===== src/rtl/breather_multi.sv =====
// Multi-channel breathing-light controller: triangle/blink brightness level driving a PWM mask
// that gates CHANNELS colour enables onto registered LED outputs.
module breather_multi #(
  parameter int CHANNELS   = 3,
  parameter int PWM_BITS   = 4,
  parameter int STEP_TICKS = 9765625,
  parameter int CNT_W      = 32
) (
  input  logic                clk_div_i,
  input  logic                rst_i,
  input  logic [CHANNELS-1:0] rgb_i,
  input  logic [1:0]          mode_i,
  input  logic                en_i,
  output logic [CHANNELS-1:0] rgb_o,
  output logic [PWM_BITS-1:0] level_o,
  output logic                period_o
);

  // mode_q: OFF=00 dark | SOLID=01 full on | BREATHE=10 triangle level | BLINK=11 square level
  localparam logic [1:0] MODE_OFF     = 2'b00;
  localparam logic [1:0] MODE_SOLID   = 2'b01;
  localparam logic [1:0] MODE_BREATHE = 2'b10;
  localparam logic [1:0] MODE_BLINK   = 2'b11;

  localparam logic [PWM_BITS-1:0] LVL_MAX  = {PWM_BITS{1'b1}};
  localparam logic [PWM_BITS-1:0] LVL_ONE  = PWM_BITS'(1);
  localparam logic [PWM_BITS-1:0] PWM_LAST = LVL_MAX - LVL_ONE;
  localparam logic [CNT_W-1:0]    STEP_LAST = CNT_W'(STEP_TICKS - 1);
  localparam logic [CNT_W-1:0]    CNT_ONE   = CNT_W'(1);

  logic [1:0]          mode_q, mode_d;
  logic [CNT_W-1:0]    step_cnt_q, step_cnt_d;
  logic [PWM_BITS-1:0] pwm_cnt_q, pwm_cnt_d;
  logic [PWM_BITS-1:0] level_q, level_d;
  logic                dir_up_q, dir_up_d;
  logic                period_q, period_d;
  logic [CHANNELS-1:0] rgb_q, rgb_d;

  logic mode_chg;
  logic stepping;
  logic step_tick;
  logic mask;

  assign mode_chg  = (mode_i != mode_q);
  assign stepping  = mode_q[1];
  assign step_tick = en_i & stepping & (step_cnt_q == STEP_LAST);

  always_ff @(posedge clk_div_i or posedge rst_i) begin
    if (rst_i) begin
      mode_q     <= MODE_OFF;
      step_cnt_q <= '0;
      pwm_cnt_q  <= '0;
      level_q    <= LVL_MAX;
      dir_up_q   <= 1'b0;
      period_q   <= 1'b0;
      rgb_q      <= '0;
    end else begin
      mode_q     <= mode_d;
      step_cnt_q <= step_cnt_d;
      pwm_cnt_q  <= pwm_cnt_d;
      level_q    <= level_d;
      dir_up_q   <= dir_up_d;
      period_q   <= period_d;
      rgb_q      <= rgb_d;
    end
  end

  always_comb begin
    mode_d     = mode_q;
    step_cnt_d = step_cnt_q;
    pwm_cnt_d  = pwm_cnt_q;
    level_d    = level_q;
    dir_up_d   = dir_up_q;
    period_d   = period_q;
    if (mode_chg) begin
      mode_d     = mode_i;
      step_cnt_d = '0;
      pwm_cnt_d  = '0;
      level_d    = LVL_MAX;
      dir_up_d   = 1'b0;
    end else if (en_i) begin
      pwm_cnt_d = (pwm_cnt_q >= PWM_LAST) ? '0 : pwm_cnt_q + LVL_ONE;
      if (stepping) begin
        step_cnt_d = step_tick ? '0 : step_cnt_q + CNT_ONE;
      end else begin
        step_cnt_d = '0;
      end
      case (mode_q)
        MODE_SOLID: level_d = LVL_MAX;
        MODE_BREATHE: begin
          // Saturating at both ends; the turn-around happens one step before the rail.
          if (step_tick) begin
            if (dir_up_q) begin
              if (level_q != LVL_MAX) level_d = level_q + LVL_ONE;
              if (level_q >= PWM_LAST) begin
                dir_up_d = 1'b0;
                period_d = ~period_q;
              end
            end else begin
              if (level_q != '0) level_d = level_q - LVL_ONE;
              if (level_q <= LVL_ONE) begin
                dir_up_d = 1'b1;
                period_d = ~period_q;
              end
            end
          end
        end
        MODE_BLINK: begin
          if (step_tick) begin
            level_d  = (level_q == '0) ? LVL_MAX : '0;
            period_d = ~period_q;
          end
        end
        default: ;
      endcase
    end
  end

  always_comb begin
    case (mode_q)
      MODE_OFF:   mask = 1'b0;
      MODE_SOLID: mask = 1'b1;
      default:    mask = (pwm_cnt_q < level_q);
    endcase
    rgb_d = rgb_i & {CHANNELS{mask}} & {CHANNELS{en_i}};
  end

  assign rgb_o    = rgb_q;
  assign level_o  = level_q;
  assign period_o = period_q;

endmodule

===== config.mk =====
export PLATFORM = asap7
export DESIGN_NAME = breather_multi
export DESIGN_NICKNAME = d
export VERILOG_FILES = /design/src/rtl/breather_multi.sv
export SDC_FILE = /design/constraint.sdc
export NUM_CORES = 1
export LEC_CHECK = 0
export ABC_CLOCK_PERIOD_IN_PS = 397
export BUFFER_PORTS_ARGS = -buffer_cell BUFx2_ASAP7_75t_R
export CORE_MARGIN = 1
export CORE_UTILIZATION = 55
export CORNER = TC
export DETAILED_ROUTE_END_ITERATION = 8
export PLACE_DENSITY = 0.74
export SLEW_MARGIN = 20
export SYNTH_ARGS = -nofsm -noshare
export SYNTH_HDL_FRONTEND = slang
export SYNTH_SLANG_ARGS = --single-unit
export TNS_END_PERCENT = 1

===== constraint.sdc =====
# times in ps, capacitances in fF
create_clock -name clk_div_i -period 397 [get_ports clk_div_i]
set_clock_uncertainty 5 [all_clocks]
set_input_delay 79.4 -clock clk_div_i [delete_from_list [all_inputs] [get_ports clk_div_i]]
set_output_delay 79.4 -clock clk_div_i [all_outputs]
set_load 2 [all_outputs]

* After elaboration in Yosys (flattened, before gate mapping)
Cells that the tools add are included.
** Operators by class
- Bitwise gates (word level) :: 6
- Reduce and logical (&&, ||, !) cells :: 11
- Muxes and demuxes :: 30
- $add $sub $neg :: 4
- $lt $le $gt $ge :: 4
- Equality and inequality tests :: 14
** Operator list (count)
- 2-to-1 mux 32 bit :: 4
- 2-to-1 mux 4 bit :: 11
- adder 32 x 1 -> 32 bit, second input constant :: 1
- equality test 32 x 24 -> 1 bit, second input constant :: 1
- 2-to-1 mux 1 bit :: 12
- != test 3 bit, second input constant :: 4
- != test 4 bit, second input constant :: 3
- one-hot mux 4 bit (3 select lines) :: 1
- adder 4 x 1 -> 4 bit, second input constant :: 2
- >= comparator 4 bit, second input constant :: 2
- nonzero test 2 bit :: 4
- nonzero test 4 bit :: 2
- AND reduction 7 bit :: 1
- bitwise AND 3 bit :: 2
- AND reduction 6 bit :: 1
- equality test 2 bit, second input constant :: 2
- less-or-equal comparator 4 x 1 -> 1 bit, second input constant :: 1
- zero test 4 bit :: 1
- < comparator 4 bit :: 1
- != test 2 bit, second input constant :: 2
- one-hot mux 1 bit (2 select lines) :: 2
- subtractor 4 x 1 -> 4 bit, second input constant :: 1
- AND reduction 3 bit :: 1
- bitwise AND 1 bit :: 2
- other kinds (4) :: 5
** Word-level totals
- Output and inout port bits :: 8
- Logic and storage cells :: 76
- Register bits after elaboration :: 47
- Bits of input ports :: 8

* Logic depth before layout (Yosys ltp)
- Depth after elaboration :: 7
- Mapped depth :: 9

* Worst setup path after synthesis
No wires, ideal clock.
- Kind :: register to register
- Start :: register step_cnt_q[7]
- End :: register step_cnt_q[23]
- Stages on the path, launching flop included :: 8
- Slack :: 47.3 ps
- Arrival time :: 325.0 ps
- Required time :: 372.3 ps
- Buffers on the path :: 1
- Clock period less this slack :: 349.7 ps
- Cell sequence :: DFFASRHQNx1 OR5x1 OR5x1 OR3x2 BUFx6f OR5x1 NAND2x1 AND3x2
** On the way
- Longest elaborated chain between the ends :: 6
- Elaborated cells on any way between the ends :: 7
** Ends and longest elaborated chain
- start, declared :: line 32 : logic [CNT_W-1:0] step_cnt_q, step_cnt_d;
- start signal, assigned :: line 59 : step_cnt_q <= step_cnt_d;
- branches (longest 2 deep; another with adder 32 x 1 -> 32 bit)
- 2-to-1 mux 32 bit * :: line 84 : step_cnt_d = step_tick ? '0 : step_cnt_q + CNT_ONE;
- 2-to-1 mux 32 bit * :: line 83 : if (stepping) begin
- 2-to-1 mux 32 bit * :: line 81 : end else if (en_i) begin
- 2-to-1 mux 32 bit * :: line 75 : if (mode_chg) begin
Mark *: on every way between the ends. The select of a mux whose other input is x is not followed.
A chain may end at the register's enable or synchronous reset.

* Worst setup path in the final report
- Start :: register step_cnt_q[3]
- End :: register step_cnt_q[19]
The elaborated chain is that of the path after synthesis.

==> out/metrics.cfg <==
[synth]
ys_ff_latch=47
synth.area.top_cells=DFFASRHQNx1 45%, AND3x1 6.2%, XOR2x2 5.7%
yosysTopAreaCell=DFFASRHQNx1
syn_area_per_cell_um2=0.1471
synth_warnings=1
async_flop_share=1.000
ys.flop_type=DFFASRHQNx1
syn_area_um2=39.72
yosysUniqueCellTypes=34
yosys.area.top_type_share=0.4486
seq_area_frac_synth=0.4486
syn_inst=270

[die]
num_rows=31
core_area_um2=70.51
fp.dieW_um=10.50
initial_core_util=0.5633
fp.dieH_um=10.50
io_pins=16
die-area_um2=110.2

[layout]
instances_no_fill=394
nNetsFinal=339
fill_cells=418
drive_gt1_frac=0.2500
diodes=0
syn_to_final_growth_pct=12.78
multi_input_area_um2=19.45
regArea_um2=17.82

[min_path]
hold_end=mode_q[0]
min_from=mode_i[0]
hold_path_class=input pin to flip-flop
hold-path-cell-count=1

[sta]
maxSlewViolCount=0
slew_headroom=0.6207
worst_pin_slew_ps=121.4
hold_viol=0
setup_violations=0
post-route-period-util=0.9470
setup_tns_ps=0
fmax_ghz=2.660
rsz0062_at_grt=false
fin_crit_ps=376.0

[grt]
grt_overflow_total=0
grt_pass1_vias=2541
track_usage=0.08069
grt_max_degree=27
grt_pass1_wl_um=1162

[worst_setup_path]
cp_slowest_stage_delay_ps=82
worstPathBufferInverterCount=0
critPathMostFrequentCell=OR4x1
rr_worst_depth=6
worstPathArrival_ps=413
required_ps=434
path_class=flip-flop to flip-flop
r2r-end=step_cnt_q[19]
crit_fanout=12
worstPathCellList=OR4x1 -> OR5x1 -> OR3x2 -> OR4x1 -> XOR2x2 -> AND2x2
worstSetupStartpointType=flip-flop
reg2reg_from=step_cnt_q[3]
crit_family=simple AND/OR/NAND/NOR gates
critPathCaptureType=flip-flop
cp_slowest_cell=DFFASRHQNx1
reg2reg_slack_ps=21

[run]
maxCapViolCount=0

[cts]
cts.sinks=47
cts_hold_buffers=0
postCtsSetupRepairBufs=0
htree_levels=2
clk_latency_ps=57
path_clk_slew_ps=43
cts_tree=done
root_buffer=BUFx2
cts_buffers=5
cts_resized=0
cts_buffer_depth=2

[placed_design]
place.port_buffers=15
gp_congestion=0.5707
dp_hpwl_um=519.1
dp_cells=386

[route]
routedWlPerCell_um=1.761
drtIter0Drc=115
route.vias.total=2753
totalWireLength_um=694
dr_wl_m3_um=350
dr.pass1.iters=4
wl_m4_um=62
via_per_inst=6.987
drc=0
final_antenna_net_count=0
wl_m2_um=273
highest_layer=M5

[power_and_ir_drop]
power_density_mw_per_mm2=4534
vdd_drop_max_mv=1.649
power_leakage_nw=30.86

[outcome]
status=completed

-- flip-flops by register name (all words and copies together), names as in the netlist --
| signal | cells |
|---|---|
| dir_up_q | 1 |
| level_o | 4 |
| mode_q | 2 |
| period_o | 1 |
| pwm_cnt_q | 4 |
| rgb_o | 3 |
| step_cnt_q | 32 |
-- through the flow --
stage / instance area [µm²] / setup WS, ps / utilization / hold slack, ps / power, mW
global placement: 44.08 / 37.13 / 0.6251 / 67.16 / 0.1348
detailed placement: 44.08 / 30.62 / 0.6251 / 66.19 / 0.1350
CTS: 44.79 / 22.46 / 0.6352 / 12.51 / 0.2036
floorplan: 41.73 / 47.32 / - / 63.61 / 0.1289
finish: 44.79 / 21.03 / 0.6352 / 13.91 / 0.2031
global route: 44.79 / 15.97 / 0.6352 / 8.655 / 0.2108
-- power by group --
group | switching, mW | leakage (nW) | internal (mW) | total [mW]
Clock | 0.0458 | 0.776 | 0.0255 | 0.0713
Sequential | 0.00637 | 7.03 | 0.0868 | 0.0931
Combinational | 0.0239 | 23.0 | 0.0148 | 0.0387
-- cell families after synthesis --
kind of cell | share of synthesized area
buf+inv | 0.06057
flops | 0.4486
xor+xnor | 0.06498
simple gates | 0.2933
compound gates | 0.1314
other cells | 0.001101
-- how the worst max path moves through the flow --
stage / startpoint / end / slack [ps] / cells past startpoint
after CTS: step_cnt_q[3] / step_cnt_q[19] / 22 / 6
after global placement: step_cnt_q[3] / step_cnt_q[19] / 37 / 6
final: step_cnt_q[3] / step_cnt_q[19] / 21 / 6
after global routing: step_cnt_q[3] / step_cnt_q[19] / 16 / 6
after detailed placement: step_cnt_q[3] / step_cnt_q[19] / 31 / 6
after floorplan: step_cnt_q[7] / step_cnt_q[23] / 47 / 7
-- final cells by class --
type / instances / area share
Multi-Input combinational cell: 185 / 0.4342
Sequential cell: 47 / 0.3978
Timing Repair Buffer: 27 / 0.04785
Tie cell: 47 / 0.04590
Tap cell: 62 / 0.04036
Inverter: 18 / 0.01790
Clock buffer: 7 / 0.01367
Clock inverter: 1 / 0.002279
-- Yosys cell counts (7+ instances only) --
master / n
OAI21x1: 17
INVx1: 18
OR3x1: 16
DFFASRHQNx1: 47
BUFx2: 13
XOR2x2: 14
AOI21x1: 7
OR4x1: 14
AND5x1: 7
AND2x2: 17
AND3x1: 28
AO21x1: 10
NAND2x1: 16
-- routing by layer --
layer / global-route usage / vias up
M6: 0 / 0
M3: 0.1659 / 167
M4: 0.01874 / 14
M1: - / 1030
M5: 0.01491 / 0
M2: 0.1929 / 1542
M7: 0 / -
-- cells in the final DEF (no fill, tap or decap) --
master,synthesis,final
XNOR2x2,1,1
OR4x1,14,14
BUFx8,0,1
AOI21x1,7,7
NAND2x1,16,16
XNOR2x1,1,1
INVx5,0,1
TIEHIx1,1,47
AND2x4,1,1
BUFx2,13,21
NOR2x1,5,5
INVx2,0,1
NOR3x1,2,2
OAI22x1,1,1
AO21x1,10,10
OA222x2,1,1
AND3x1,28,28
AOI211x1,1,1
OR5x1,6,6
OR3x2,1,1
AND2x2,17,17
DFFASRHQNx1,47,47
OR2x2,4,4
OA21x2,2,2
XOR2x2,14,14
OA211x2,4,4
BUFx3,3,12
OR3x1,16,16
AND4x1,4,4
AND3x2,2,2
OAI21x1,17,17
AND5x1,7,7
AO221x1,1,1
AO32x1,2,2
INVx1,18,17
-- worst reg2reg max path, stage delays in order (launching register included) --
cell and delay [ps]:
DFFASRHQNx1 82, OR4x1 53, OR5x1 54, OR3x2 56
OR4x1 55, XOR2x2 39, AND2x2 19
No activity file was read; power rests on OpenSTA's default activity.
